### src/rtl/sdram_rd_pkg.sv
// Shared types and defaults for the SDRAM read path.
// State encoding and FIFO free-space helper.
package sdram_rd_pkg;

    localparam int ADDR_W_DEF    = 24;
    localparam int DATA_W_DEF    = 16;
    localparam int BURST_LEN_DEF = 8;
    localparam int FIFO_AW_DEF   = 9;

    typedef enum logic [1:0] {
        IDLE,
        SPACE,
        REQ,
        RECV
    } rd_state_e;

    // Free slots left in a FIFO of the given depth; never underflows.
    function automatic int unsigned free_space(
        input int unsigned depth,
        input int unsigned wcount
    );
        return (wcount >= depth) ? 0 : depth - wcount;
    endfunction

endpackage

### src/rtl/sdram_rd_addr_gen.sv
// Burst address and remaining-word counters for the SDRAM read path.
// Decides whether each returned beat is kept or dropped.
module sdram_rd_addr_gen
    import sdram_rd_pkg::*;
#(
    parameter int ADDR_W    = ADDR_W_DEF,
    parameter int BURST_LEN = BURST_LEN_DEF
) (
    input  logic              clk,
    input  logic              rst,
    input  logic              load,
    input  logic [ADDR_W-1:0] start_addr,
    input  logic [ADDR_W-1:0] len_words,
    input  logic              beat_in,
    input  logic              burst_end,
    output logic [ADDR_W-1:0] addr,
    output logic              keep,
    output logic              rem_last
);

    logic [ADDR_W-1:0] addr_q, addr_d;
    logic [ADDR_W-1:0] rem_q, rem_d;

    // A beat is stored only while words remain; otherwise it is truncated.
    assign keep     = (rem_q != '0);
    assign rem_last = (rem_q <= ADDR_W'(1));
    assign addr     = addr_q;

    // Next address/remaining: load on start, count down per kept beat.
    always_comb begin
        addr_d = addr_q;
        rem_d  = rem_q;
        if (load) begin
            addr_d = start_addr;
            rem_d  = len_words;
        end else begin
            if (beat_in && keep) begin
                rem_d = rem_q - ADDR_W'(1);
            end
            if (burst_end) begin
                addr_d = addr_q + ADDR_W'(BURST_LEN);
            end
        end
    end

    // Counter registers.
    always_ff @(posedge clk) begin
        if (rst) begin
            addr_q <= '0;
            rem_q  <= '0;
        end else begin
            addr_q <= addr_d;
            rem_q  <= rem_d;
        end
    end

endmodule

### src/rtl/sdram_rd_fifo.sv
// SDRAM burst reader feeding the SDRAM-to-USB async FIFO.
// Requests a burst only when the FIFO can hold all of it.
module sdram_rd_fifo
    import sdram_rd_pkg::*;
#(
    parameter int ADDR_W    = ADDR_W_DEF,
    parameter int DATA_W    = DATA_W_DEF,
    parameter int BURST_LEN = BURST_LEN_DEF,
    parameter int FIFO_AW   = FIFO_AW_DEF
) (
    input  logic              sdram_clk,
    input  logic              rst,
    input  logic              sdram_init_done,
    input  logic              start,
    input  logic [ADDR_W-1:0] start_addr,
    input  logic [ADDR_W-1:0] len_words,
    input  logic              abort,
    output logic              busy,
    output logic              done,
    output logic              err_ovf,
    output logic [ADDR_W-1:0] rd_addr,
    output logic              rd_valid,
    input  logic              rd_ready,
    input  logic [DATA_W-1:0] rd_data,
    input  logic              rd_data_valid,
    output logic              fifo_wen,
    output logic [DATA_W-1:0] fifo_wdata,
    input  logic              fifo_wfull,
    input  logic [FIFO_AW:0]  fifo_wcount
);

    localparam int BW = (BURST_LEN > 1) ? $clog2(BURST_LEN) : 1;
    localparam logic [BW-1:0] LAST_BEAT = BW'(BURST_LEN - 1);
    localparam int unsigned DEPTH = 1 << FIFO_AW;
    // One extra slot covers the registered write still in flight.
    localparam int unsigned NEED  = BURST_LEN + 1;

    rd_state_e         state_q, state_d;
    logic              abort_pend_q, abort_pend_d;
    logic [BW-1:0]     beat_q, beat_d;
    logic              wen_q, wen_d;
    logic [DATA_W-1:0] wdata_q, wdata_d;
    logic              done_pre_q, done_pre_d;
    logic              done_q, done_d;
    logic              err_q, err_d;

    logic load, beat_in, burst_end, keep, rem_last, has_room;

    assign has_room = free_space(DEPTH, 32'(fifo_wcount)) >= NEED;

    sdram_rd_addr_gen #(
        .ADDR_W    (ADDR_W),
        .BURST_LEN (BURST_LEN)
    ) u_addr_gen (
        .clk        (sdram_clk),
        .rst        (rst),
        .load       (load),
        .start_addr (start_addr),
        .len_words  (len_words),
        .beat_in    (beat_in),
        .burst_end  (burst_end),
        .addr       (rd_addr),
        .keep       (keep),
        .rem_last   (rem_last)
    );

    assign busy       = (state_q != IDLE);
    assign rd_valid   = (state_q == REQ);
    assign fifo_wen   = wen_q;
    assign fifo_wdata = wdata_q;
    assign done       = done_q;
    assign err_ovf    = err_q;

    // Next-state, handshake and FIFO write decisions.
    always_comb begin
        state_d      = state_q;
        abort_pend_d = abort_pend_q;
        beat_d       = beat_q;
        wen_d        = 1'b0;
        wdata_d      = wdata_q;
        done_pre_d   = 1'b0;
        done_d       = done_pre_q;
        err_d        = err_q;
        load         = 1'b0;
        beat_in      = 1'b0;
        burst_end    = 1'b0;
        unique case (state_q)
            IDLE: begin
                if (start && sdram_init_done) begin
                    load         = 1'b1;
                    err_d        = 1'b0;
                    abort_pend_d = 1'b0;
                    if (len_words == '0) begin
                        done_d = 1'b1;
                    end else begin
                        state_d = SPACE;
                    end
                end
            end
            SPACE: begin
                if (abort || abort_pend_q) begin
                    state_d      = IDLE;
                    abort_pend_d = 1'b0;
                end else if (has_room) begin
                    state_d = REQ;
                end
            end
            REQ: begin
                if (rd_ready) begin
                    state_d = RECV;
                    beat_d  = '0;
                    if (abort) begin
                        abort_pend_d = 1'b1;
                    end
                end else if (abort) begin
                    state_d      = IDLE;
                    abort_pend_d = 1'b0;
                end
            end
            RECV: begin
                if (abort) begin
                    abort_pend_d = 1'b1;
                end
                if (rd_data_valid) begin
                    beat_in = 1'b1;
                    beat_d  = beat_q + BW'(1);
                    if (keep) begin
                        if (fifo_wfull) begin
                            err_d = 1'b1;
                        end else begin
                            wen_d   = 1'b1;
                            wdata_d = rd_data;
                        end
                    end
                    if (beat_q == LAST_BEAT) begin
                        burst_end = 1'b1;
                        if (rem_last || abort || abort_pend_q) begin
                            state_d      = IDLE;
                            abort_pend_d = 1'b0;
                            done_pre_d   = rem_last && !abort
                                           && !abort_pend_q;
                        end else begin
                            state_d = SPACE;
                        end
                    end
                end
            end
            default: state_d = IDLE;
        endcase
    end

    // State, write register and status flags.
    always_ff @(posedge sdram_clk) begin
        if (rst) begin
            state_q      <= IDLE;
            abort_pend_q <= 1'b0;
            beat_q       <= '0;
            wen_q        <= 1'b0;
            wdata_q      <= '0;
            done_pre_q   <= 1'b0;
            done_q       <= 1'b0;
            err_q        <= 1'b0;
        end else begin
            state_q      <= state_d;
            abort_pend_q <= abort_pend_d;
            beat_q       <= beat_d;
            wen_q        <= wen_d;
            wdata_q      <= wdata_d;
            done_pre_q   <= done_pre_d;
            done_q       <= done_d;
            err_q        <= err_d;
        end
    end

endmodule
### config.mk
export PLATFORM = ihp-sg13g2
export DESIGN_NAME = sdram_rd_fifo
export DESIGN_NICKNAME = d
export VERILOG_FILES = /design/src/rtl/sdram_rd_pkg.sv /design/src/rtl/sdram_rd_addr_gen.sv /design/src/rtl/sdram_rd_fifo.sv
export SDC_FILE = /design/constraint.sdc
export NUM_CORES = 1
export LEC_CHECK = 0
export ABC_AREA = 1
export BUFFER_PORTS_ARGS = -buffer_cell sg13g2_buf_4
export CAP_MARGIN = 40
export CORE_MARGIN = 25
export CORE_UTILIZATION = 50
export DETAILED_ROUTE_END_ITERATION = 7
export PLACE_DENSITY = 0.86
export SLEW_MARGIN = 10
export SYNTH_ARGS = -nofsm -noshare
export SYNTH_HDL_FRONTEND = slang
export SYNTH_SLANG_ARGS = --single-unit
### constraint.sdc
create_clock -name sdram_clk -period 2.13 [get_ports sdram_clk]
set_input_delay 0.639 -clock sdram_clk [delete_from_list [all_inputs] [get_ports sdram_clk]]
set_output_delay 0.639 -clock sdram_clk [all_outputs]
set_load 0.03 [all_outputs]
==> results of run 1 <==
## flip-flops by register name, summed over array words and instances (netlist names)
register,cells
u_addr_gen.addr,24
done,1
state_q,2
err_ovf,1
beat_q,3
abort_pend_q,1
done_pre_q,1
u_addr_gen.rem_q,24
fifo_wdata,16
fifo_wen,1
## cell usage after synthesis, types with 4 or more instances
library cell / instances
a21oi_1: 77
a221oi_1: 8
a22oi_1: 17
buf_1: 19
buf_4: 4
dfrbpq_1: 74
inv_1: 73
inv_2: 5
nand2_1: 38
nand2b_1: 7
nand3_1: 25
nand3b_1: 5
nand4_1: 6
nor2_1: 47
nor2b_1: 4
nor3_1: 16
nor3_2: 4
nor4_1: 10
o21ai_1: 66
## layout by cell type, fill, tap and decap left out, types with 10 or more instances in the layout
master,instances
nand2_1,36
buf_1,48
nor3_1,15
o21ai_1,66
nor2_1,44
nor4_1,10
dfrbpq_1,74
nand3_1,25
inv_1,79
buf_8,17
a22oi_1,17
a21oi_1,77
buf_4,124
tiehi,74
## worst min-delay path: stages, from the launching register on
cell      delay, ns
dfrbpq_1       0.17
a21oi_1        0.04
nor2_1         0.03
## per-stage QoR
step / setup slack [ns] / cells / cell area [sq um] / utilization [%] / TNS, ns
floorplan: 0.225 / 600 / 8050 / - / 0
global placement: 0.0971 / 749 / 9990 / 67.7 / 0
detailed placement: 0.0244 / 749 / 9990 / 67.7 / 0
CTS: 0.0327 / 773 / 10400 / 70.7 / 0
global route: -0.0213 / 776 / 10500 / 71.0 / -0.0536
finish: 0.183 / 776 / 10500 / 71.0 / 0
## layer usage
metal   share of wire (%)  vias up  global-route usage, %
Metal5               0.23        -                      0
Metal2                 50     1944                   21.5
Metal3                 45      177                   13.6
Metal4                4.8       13                  0.277
Metal1                  -     2276                      -
## report_power, final
group | switching, W | internal [W]
registers | 0.000109 | 0.00216
logic | 0.000802 | 0.000528
clock network | 0.000384 | 0.000574
## timing repair
item,4_1_cts,5_1_grt
endpoints found under the setup margin,2,41
pin swaps,0,2
setup buffers,1,3
hold buffers,0,0
resized for setup,0,7
hold endpoints to repair,0,0
cloned,0,0
## worst min-delay path by stage
stage          startpoint  endpoint  slack [ns]  cells past startpoint
3_3_place_gp   done_pre_q      done        0.26                      2
6_report       done_pre_q      done        0.27                      2
2_1_floorplan  done_pre_q      done        0.25                      2
5_1_grt        done_pre_q      done        0.28                      2
3_5_place_dp   done_pre_q      done        0.26                      2
4_1_cts        done_pre_q      done        0.27                      2
## logic make-up after synthesis
| kind of cell | Yosys count |
|---|---|
| AO/OA/AOI/OAI | 172 |
| XOR/XNOR | 3 |
| buffers and inverters | 105 |
| flip-flops | 74 |
| other | 1 |
| AND/OR/NAND/NOR | 172 |
## area by class of cell
type                       count  share of cell area [%]
clock inverter                 6                   0.312
inverter                      78                    4.14
multi-input combinational    347                    30.8
tie                           74                    5.13
timing repair buffer         180                    21.3
clock buffer                  17                    3.74
sequential                    74                    34.6
==> results by group, run 1 <==
Logic synthesis
  • Syn Inst Count: 527
  • Xor/xnor share of the synthesized area: 0.579%
  • Yosys cell types: 30
  • Cell area after synthesis: 0.00752 sq mm
  • Top cell type's share of synthesized area: 48.2%
  • Simple-gate share of the synthesized area: 19.9%
  • Largest family of logic cells by synthesized area: compound AO/OA/AOI/OAI gates
  • Top_reg_cell synth: dfrbpq_1
  • Most area-hungry cell type in the Yosys netlist: dfrbpq_1
  • Register area share after synthesis: 48.2%
  • Area contributors post-synth: dfrbpq_1, a21oi_1, o21ai_1, inv_1, nor2_1
  • Mux contribution to synthesized area: 0%
  • Compound-Gate Fraction of Synth Area: 22.0%
  • Post-synthesis area per instance: 14.3 sq um
  • Synth Register Bits: 74
  • Yosys warns: 1

Floorplan
  • Number of placement rows: 32
  • Die ar.: 0.0298 sq mm
  • Area of the core: 0.0147 sq mm
  • Die Width: 173 microns
  • Top-level port count: 127
  • N_taps: 0
  • Die Ht: 173 microns
  • Initial core utilization: 51.0%

Route
  • WL final: 18600 microns
  • Drt wl/cell: 23.9 microns
  • Metal3 wire len: 8280 microns
  • Initial DRC Count: 344
  • Metal2 wire length: 9350 microns
  • DR vias/cell: 5.68
  • Via count: 4410
  • First-pass DRT Iterations: 4
  • DR DRC count: 0
  • Routed Antenna Nets: 0
  • Routed Metal4 length: 900 microns

Setup path
  • Setup crit end kind: flop
  • Number of buffers and inverters on the critical path: 7
  • CP most frequent cell: nor2_2
  • Top delay family on crit path: simple AND/OR/NAND/NOR gates
  • R2R Path End: u_addr_gen.rem_q[6]
  • Crit Path Class: flop to flop
  • Slowest CP cell: dfrbpq_1
  • Slack of the worst reg-to-reg path: 0.18 ns
  • Worst Setup EP: u_addr_gen.rem_q[6]
  • CP cell instances: nor2_1 -> nand3_1 -> nor3_2 -> nand2_2 -> nor2_2 -> inv_2 -> nor2_2 -> inv_1 -> nor2_2 -> inv_2 -> nor2_2 -> inv_2 -> nor2_1 -> nand2_2 -> inv_2 -> nor2_2 -> nor2_2 -> inv_2 -> buf_1 -> o21ai_1 -> a21oi_1
  • Worst path required time: 2.34 ns
  • Path length in cells of the critical path: 21
  • R2R depth: 21
  • WP data arrival: 2.15 ns
  • CP peak stage delay: 0.20 ns
  • Critical register-to-register path startpoint: u_addr_gen.rem_q[4]
  • Crit path launch: u_addr_gen.rem_q[4]
  • CP startpoint kind: flop
  • CP max FO: 5

Clocking
  • Inserted Clock Buffers: 17
  • Worst-Skew Late Latency: 0.33 ns
  • Longest Clk Path Bufs: 2
  • Worst-path clk slew: 0.03 ns
  • Clock Sinks: 74
  • Htree depth: 4
  • CTS root buf: buf_4
  • CTS tree: done

Pwr
  • Pwr Total: 0.00456 W
  • Static Leak: 345 nW
  • Pwr/cell area: 435 mW/mm^2
  • Peak VDD IR: 7.47 mV

Place
  • Hpwl dp: 15300 microns
  • I/O Buffers: 123
  • Final GP Congestion: 0.545

Global route
  • Tot GR Track Use: 8.62%
  • Initial antenna violation count: 0
  • Pin count of the biggest net entering global routing: 17
  • Congestion Overflow GR: 0
  • First-pass GRT wire length: 29100 microns
  • Vias in the first global route: 4373

Layout
  • Total area of sequential cells: 0.00363 sq mm
  • Filler Cell Count: 682
  • Area Overhead vs Synth: 39.3%
  • Final net count: 854
  • Share of cells above drive strength 1: 22.2%
  • # diodes: 0
  • Footprint of the multi-input gates: 0.00322 sq mm

STA
  • Fmax: 514 MHz
  • Max transition margin: 87.2%
  • Min cycle time layout: 1.95 ns
  • Worst-Margin Slew: 0.322 ns
  • Max-slew violation count: 0
  • Final hold violations: 0
  • Tcrit/Tclk final: 91.4%
  • Setup Skew: 0.00416 ns
  • Final hold slack: 0.266 ns
  • Final Setup Violations: 0
  • Max-fanout violation count: 1

Flow run
  • Max-cap viol count: 0

Run status
  • Status: finished, violations left
  • Failing checks: fanout limit

Worst hold path
  • Worst hold path type: flop to flop
Power figures use the tool's default switching activity.
==> run 2: changes to the inputs <==
--- a/config.mk
+++ b/config.mk
@@ -9,9 +9,9 @@
 export BUFFER_PORTS_ARGS = -buffer_cell sg13g2_buf_4
 export CAP_MARGIN = 40
 export CORE_MARGIN = 25
-export CORE_UTILIZATION = 50
+export CORE_UTILIZATION = 53
 export DETAILED_ROUTE_END_ITERATION = 7
-export PLACE_DENSITY = 0.86
+export PLACE_DENSITY = 0.9
 export SLEW_MARGIN = 10
 export SYNTH_ARGS = -nofsm -noshare
 export SYNTH_HDL_FRONTEND = slang
==> run 2 against run 1 <==
  * The flow still finishes with violations (fanout limit)
  * Via count up 2.2%
  * Wire length increased by 4.0%
  * Die area is 4.0% lower
  * Core utilization rose by 5.5 points
  * Flip-flop and latch count unchanged
  * Sequential share of layout area fell by 0.46 points
  * Count of clock-buffer cells in the layout did not move
  * Power increased by 2.3%
  * Register-to-register slack lost 0.04 ns
  * Critical path type unchanged
  * Largest power group unchanged
==> results by group, run 2 (same netlist as run 1, synthesis figures left out) <==
Run status
  • Status: finished, violations left
  • Failing checks: fanout limit

Clocking
  • CTS root buf: buf_4
  • CTS tree: done
  • Htree depth: 4
  • Clock Sinks: 74
  • Worst-Skew Late Latency: 0.33 ns
  • Worst-path clk slew: 0.03 ns
  • Longest Clk Path Bufs: 2
  • CTS Hold Bufs: 0
  • Inserted Clock Buffers: 17

Route
  • Routed Antenna Nets: 0
  • DR vias/cell: 5.75
  • Routed Metal4 length: 800 microns
  • DR DRC count: 0
  • First-pass DRT Iterations: 4
  • Metal2 wire length: 9900 microns
  • Drt wl/cell: 24.6 microns
  • Initial DRC Count: 399
  • WL final: 19300 microns
  • Via count: 4506
  • Metal3 wire len: 8620 microns

Setup path
  • WP data arrival: 2.19 ns
  • CP startpoint kind: flop
  • Slowest CP cell: dfrbpq_2
  • CP max FO: 8
  • CP peak stage delay: 0.19 ns
  • CP most frequent cell: nor2_2
  • CP cell instances: nor2_2 -> nand3_1 -> nor3_2 -> nand2_2 -> nor2_2 -> inv_2 -> nor2_2 -> inv_2 -> nor2_2 -> inv_2 -> nor2_2 -> inv_2 -> nor2_2 -> nand2_2 -> inv_2 -> nor2_2 -> nand2b_2 -> buf_2 -> buf_4 -> o21ai_1 -> a21oi_1
  • Number of buffers and inverters on the critical path: 7
  • Setup crit end kind: flop
  • Worst path required time: 2.33 ns
  • Crit Path Class: flop to flop
  • Top delay family on crit path: simple AND/OR/NAND/NOR gates

STA
  • Max-fanout violation count: 1
  • Final Setup Violations: 0
  • Worst-Margin Slew: 0.340 ns
  • Fmax: 503 MHz
  • Final hold violations: 0
  • Tcrit/Tclk final: 93.3%
  • Min cycle time layout: 1.99 ns
  • Max transition margin: 86.5%
  • Max-slew violation count: 0
  • TNS Setup: 0 ns
  • Setup Skew: 0.00338 ns
  • Final hold slack: 0.269 ns

Global route
  • Pin count of the biggest net entering global routing: 17
  • Congestion Overflow GR: 0
  • Vias in the first global route: 4495
  • Tot GR Track Use: 9.01%
  • Initial antenna violation count: 0
  • First-pass GRT wire length: 29500 microns

Layout
  • Area Overhead vs Synth: 41.4%
  • Total area of sequential cells: 0.00363 sq mm
  • Post-layout util: 76.5%
  • Share of cells above drive strength 1: 23.9%
  • Filler Cell Count: 593
  • Commonest non-fill, non-tap cell in the layout: buf_4
  • Commonest cells after routing, fill and taps aside: buf_4, inv_1, a21oi_1
  • Final net count: 862
  • # diodes: 0
  • Footprint of the multi-input gates: 0.00324 sq mm

Floorplan
  • Die Width: 169 microns
  • Top-level port count: 127
  • Die Ht: 169 microns
  • Initial core utilization: 54.1%
  • Area of the core: 0.0139 sq mm
  • Die ar.: 0.0286 sq mm
  • N_taps: 0
  • Number of placement rows: 31

Pwr
  • Peak VDD IR: 7.52 mV
  • Pwr/cell area: 439 mW/mm^2
  • Pwr Total: 0.00466 W
  • Static Leak: 288 nW

Worst hold path
  • Worst hold path type: flop to flop

Place
  • I/O Buffers: 123
  • Hpwl dp: 15100 microns
  • Final GP Congestion: 0.572

Flow run
  • Max-cap viol count: 0
## run 2: cell type report
class                      instances  share of cell area [%]
clock buffer                      17                    3.69
clock inverter                     6                   0.307
inverter                          78                    4.15
multi-input combinational        347                    30.4
sequential                        74                    34.2
tie                               74                    5.05
timing repair buffer             188                    22.2
## run 2: worst paths after layout
check | startpoint | cells after the start | endpoint | slack [ns]
worst max register to register | u_addr_gen.rem_q[4] | 21 | fifo_wdata[15] | 0.14
worst min-delay path | done_pre_q | 2 | done | 0.27
worst min register to register | done_pre_q | 2 | done | 0.27
worst max-delay path | u_addr_gen.rem_q[4] | 21 | fifo_wdata[15] | 0.14
## run 2: worst reg2reg max path: stages, from the launching register on
cell and delay, ns:
dfrbpq_2 0.19, nor2_2 0.07, nand3_1 0.14, nor3_2 0.16
nand2_2 0.08, nor2_2 0.10, inv_2 0.06, nor2_2 0.08
inv_2 0.05, nor2_2 0.08, inv_2 0.04, nor2_2 0.07
inv_2 0.04, nor2_2 0.06, nand2_2 0.07, inv_2 0.04
nor2_2 0.06, nand2b_2 0.06, buf_2 0.09, buf_4 0.12
o21ai_1 0.08, a21oi_1 0.10
## run 2: power by group
part | internal, W | switching, W
clock | 0.000574 | 0.000389
sequential | 0.00216 | 0.000110
combinational | 0.000585 | 0.000842
## run 2: per-stage QoR
step	cell area, sq um	setup slack (ns)	instances
6_report	10600	0.142	784
5_1_grt	10600	-0.0396	784
4_1_cts	10500	0.0305	773
3_5_place_dp	10000	-0.0260	748
3_3_place_gp	10000	0.0804	748
2_1_floorplan	8050	0.225	600
## run 2: repair_timing
item,4_1_cts,5_1_grt
gates resized for setup,2,19
pin swaps,0,11
setup endpoints to repair,16,45
setup buffers,2,11
## run 2: per-layer routing
metal	share of wire, %	GRT usage (%)
Metal2	51	22.7
Metal3	45	14.1
Metal4	4.1	0.205
Metal5	0	0
==> run 3: changes to the inputs <==
--- a/config.mk
+++ b/config.mk
@@ -5,7 +5,6 @@
 export SDC_FILE = /design/constraint.sdc
 export NUM_CORES = 1
 export LEC_CHECK = 0
-export ABC_AREA = 1
 export BUFFER_PORTS_ARGS = -buffer_cell sg13g2_buf_4
 export CAP_MARGIN = 40
 export CORE_MARGIN = 25
==> run 3 against run 2 <==
  * Combinational power decreased by 71%
  * Clock skew is essentially flat
  * Die area grew 2.4%
  * The flow still finishes with violations (fanout limit)
  * Synthesized cell count down 5.1%
  * Wire length down 4.8%
  * Register-to-register slack gained 0.44 ns
  * Via count fell by 5.1%
  * Count of clock-buffer cells in the layout stayed put
  * Sequential power down 11%
==> results by group, run 3 <==
Run status
  • Status: finished, violations left
  • Failing checks: fanout limit

Place
  • Final GP Congestion: 0.580
  • Hpwl dp: 15100 microns
  • Pre-CTS WS: 0.314 ns
  • I/O Buffers: 123
  • Placed cells: 695
  • Post-DP Area: 0.00998 sq mm

STA
  • Final Setup Violations: 0
  • RSZ-0062 raised after global routing: no
  • Fmax: 632 MHz
  • Final hold violations: 0
  • Max-slew violation count: 0
  • Worst-Margin Slew: 0.381 ns
  • Min cycle time layout: 1.58 ns
  • TNS Setup: 0 ns
  • Setup Skew: 0.00359 ns
  • Tcrit/Tclk final: 74.3%
  • Fin worst setup slack: 0.548 ns
  • Max transition margin: 84.8%
  • Max-fanout violation count: 1

Layout
  • Share of cells above drive strength 1: 21.0%
  • Final net count: 796
  • Non-Filler Instances: 718
  • # diodes: 0
  • Design area: 0.0104 sq mm
  • Commonest non-fill, non-tap cell in the layout: buf_4
  • Area Overhead vs Synth: 33.8%
  • Commonest cells after routing, fill and taps aside: buf_4, dfrbpq_1, tiehi

Logic synthesis
  • Most common cell in the netlist: dfrbpq_1
  • Area contributors post-synth: dfrbpq_1, a21oi_1, o21ai_1, nand2_1, nor2_1
  • Post-synthesis area per instance: 15.6 sq um
  • Xor/xnor share of the synthesized area: 4.11%
  • Yosys cell types: 34
  • Mux contribution to synthesized area: 1.17%
  • Cell area after synthesis: 0.00778 sq mm
  • Compound-Gate Fraction of Synth Area: 17.0%
  • Largest family of logic cells by synthesized area: simple AND/OR/NAND/NOR gates
  • Register area share after synthesis: 46.6%
  • Most instantiated cells after synthesis: dfrbpq_1, a21oi_1, nand2_1
  • Simple-gate share of the synthesized area: 25.3%
  • Top_reg_cell synth: dfrbpq_1
  • Syn Inst Count: 500
  • Most area-hungry cell type in the Yosys netlist: dfrbpq_1
  • Top cell type's share of synthesized area: 46.6%
  • Synth Register Bits: 74
  • Yosys warns: 1

Clocking
  • CTS root buf: buf_4
  • Post-CTS resize count: 0
  • Postcts setup bufs: 0
  • CTS tree: done
  • Inserted Clock Buffers: 17
  • Longest Clk Path Bufs: 2
  • Htree depth: 4
  • CTS Hold Bufs: 0
  • Worst-path clk slew: 0.03 ns
  • Clock Sinks: 74
  • Worst-Skew Late Latency: 0.33 ns

Setup path
  • Critical register-to-register path startpoint: u_addr_gen.rem_q[4]
  • CP max FO: 7
  • CP startpoint kind: flop
  • Slack of the worst reg-to-reg path: 0.58 ns
  • Crit Path Class: flop to output port
  • Worst path required time: 1.49 ns
  • Setup crit end kind: output port
  • Worst Setup EP: rd_valid
  • R2R Path End: u_addr_gen.rem_q[14]
  • R2R depth: 5
  • WP data arrival: 0.94 ns
  • Crit path launch: state_q[1]

Global route
  • Pin count of the biggest net entering global routing: 17
  • Tot GR Track Use: 8.59%
  • Initial antenna violation count: 0
  • Vias in the first global route: 4276
  • GR Layer Usage Metal2: 21.8%
  • GRT Metal3 Usage: 13.4%
  • GR Util Metal4: 0.186%
  • First-pass GRT wire length: 28400 microns
  • Most Crowded Layer GR: Metal2
  • Congestion Overflow GR: 0

Route
  • Metal2 wire length: 9620 microns
  • DR DRC count: 0
  • Drt wl/cell: 25.6 microns
  • Routed Antenna Nets: 0
  • First-pass DRT Iterations: 5
  • Initial DRC Count: 271
  • Via count: 4275
  • WL final: 18400 microns
  • Metal3 wire len: 8020 microns
  • Routed Metal4 length: 730 microns
  • DR vias/cell: 5.95

Pwr
  • Peak VDD IR: 2.95 mV
  • Pwr Total: 0.00338 W
  • P_int: 0.00273 W
  • Switching share of power: 19.2%
  • Seq pwr share: 59.7%
  • Clock share of power: 28.0%
  • Pwr/cell area: 325 mW/mm^2
  • Switching power: 0.000648 W
  • Static Leak: 310 nW
  • Comb pwr share: 12.3%

Floorplan
  • Top-level port count: 127
  • Number of placement rows: 31
  • Die Ht: 171 microns
  • N_taps: 0
  • Initial core utilization: 55.1%
  • Die Width: 171 microns
  • Area of the core: 0.0141 sq mm
  • Die ar.: 0.0293 sq mm

Worst hold path
  • Hold Path Depth: 2
  • Worst hold path type: flop to flop

Flow run
  • Max-cap viol count: 0
[run 3: cell types whose count changed after synthesis, sizes merged, moves of 8 or more]
cell   delta
xor2     +11
o21ai    -20
nor2     -14
xnor2     +8
and2      +8
inv      -69
buf      +12
nand2    +19
nor4     +11
nand3    -13
[run 3: worst min path at each step]
| stage | start | end |
|---|---|---|
| 2_1_floorplan | done_pre_q | done |
| 3_3_place_gp | done_pre_q | done |
| 3_5_place_dp | done_pre_q | done |
| 4_1_cts | done_pre_q | done |
| 5_1_grt | done_pre_q | done |
| 6_report | done_pre_q | done |
[run 3: area by class of cell]
class	instances	area [sq um]
Tie cell	74	537
Inverter	9	49.0
Clock inverter	6	32.7
Timing Repair Buffer	161	2060
Fill cell	620	3720
Sequential cell	74	3630
Clock buffer	17	392
Multi-Input combinational cell	377	3700
[run 3: per-layer routing]
layer | share of wire, % | vias up
Metal5 | 0.11 | -
Metal4 | 4.0 | 4
Metal3 | 44 | 133
Metal2 | 52 | 1939
Metal1 | - | 2199
[run 3: critical path: stages, from the launching register on]
cell	delay, ns
dfrbpq_1	0.25
inv_1	0.12
nor2_1	0.10
buf_4	0.14
[run 3: cells by family after synthesis]
kind of cell              count (synthesis)
xor gates and xnor gates                 22
buffers and inverters                    48
other                                     1
AOI/OAI and AO/OA                       138
and+or+nand+nor                         212
DFF                                      74
muxes                                     5
[run 3: power groups by stage]
stage                     registers [W]  logic (W)  clock network [W]
after global routing            0.00202   0.000453            0.00102
after detailed placement        0.00203   0.000407                  0
after global placement          0.00203   0.000397                  0
after floorplan                 0.00204   0.000231                  0
after CTS                       0.00202   0.000410           0.000962
final                           0.00202   0.000415           0.000945
[run 3: through the flow]
stage / hold slack [ns] / utilization (%)
floorplan: 0.252 / -
global placement: 0.263 / 70.7
detailed placement: 0.266 / 70.7
CTS: 0.281 / 73.7
global route: 0.314 / 73.7
finish: 0.279 / 73.7
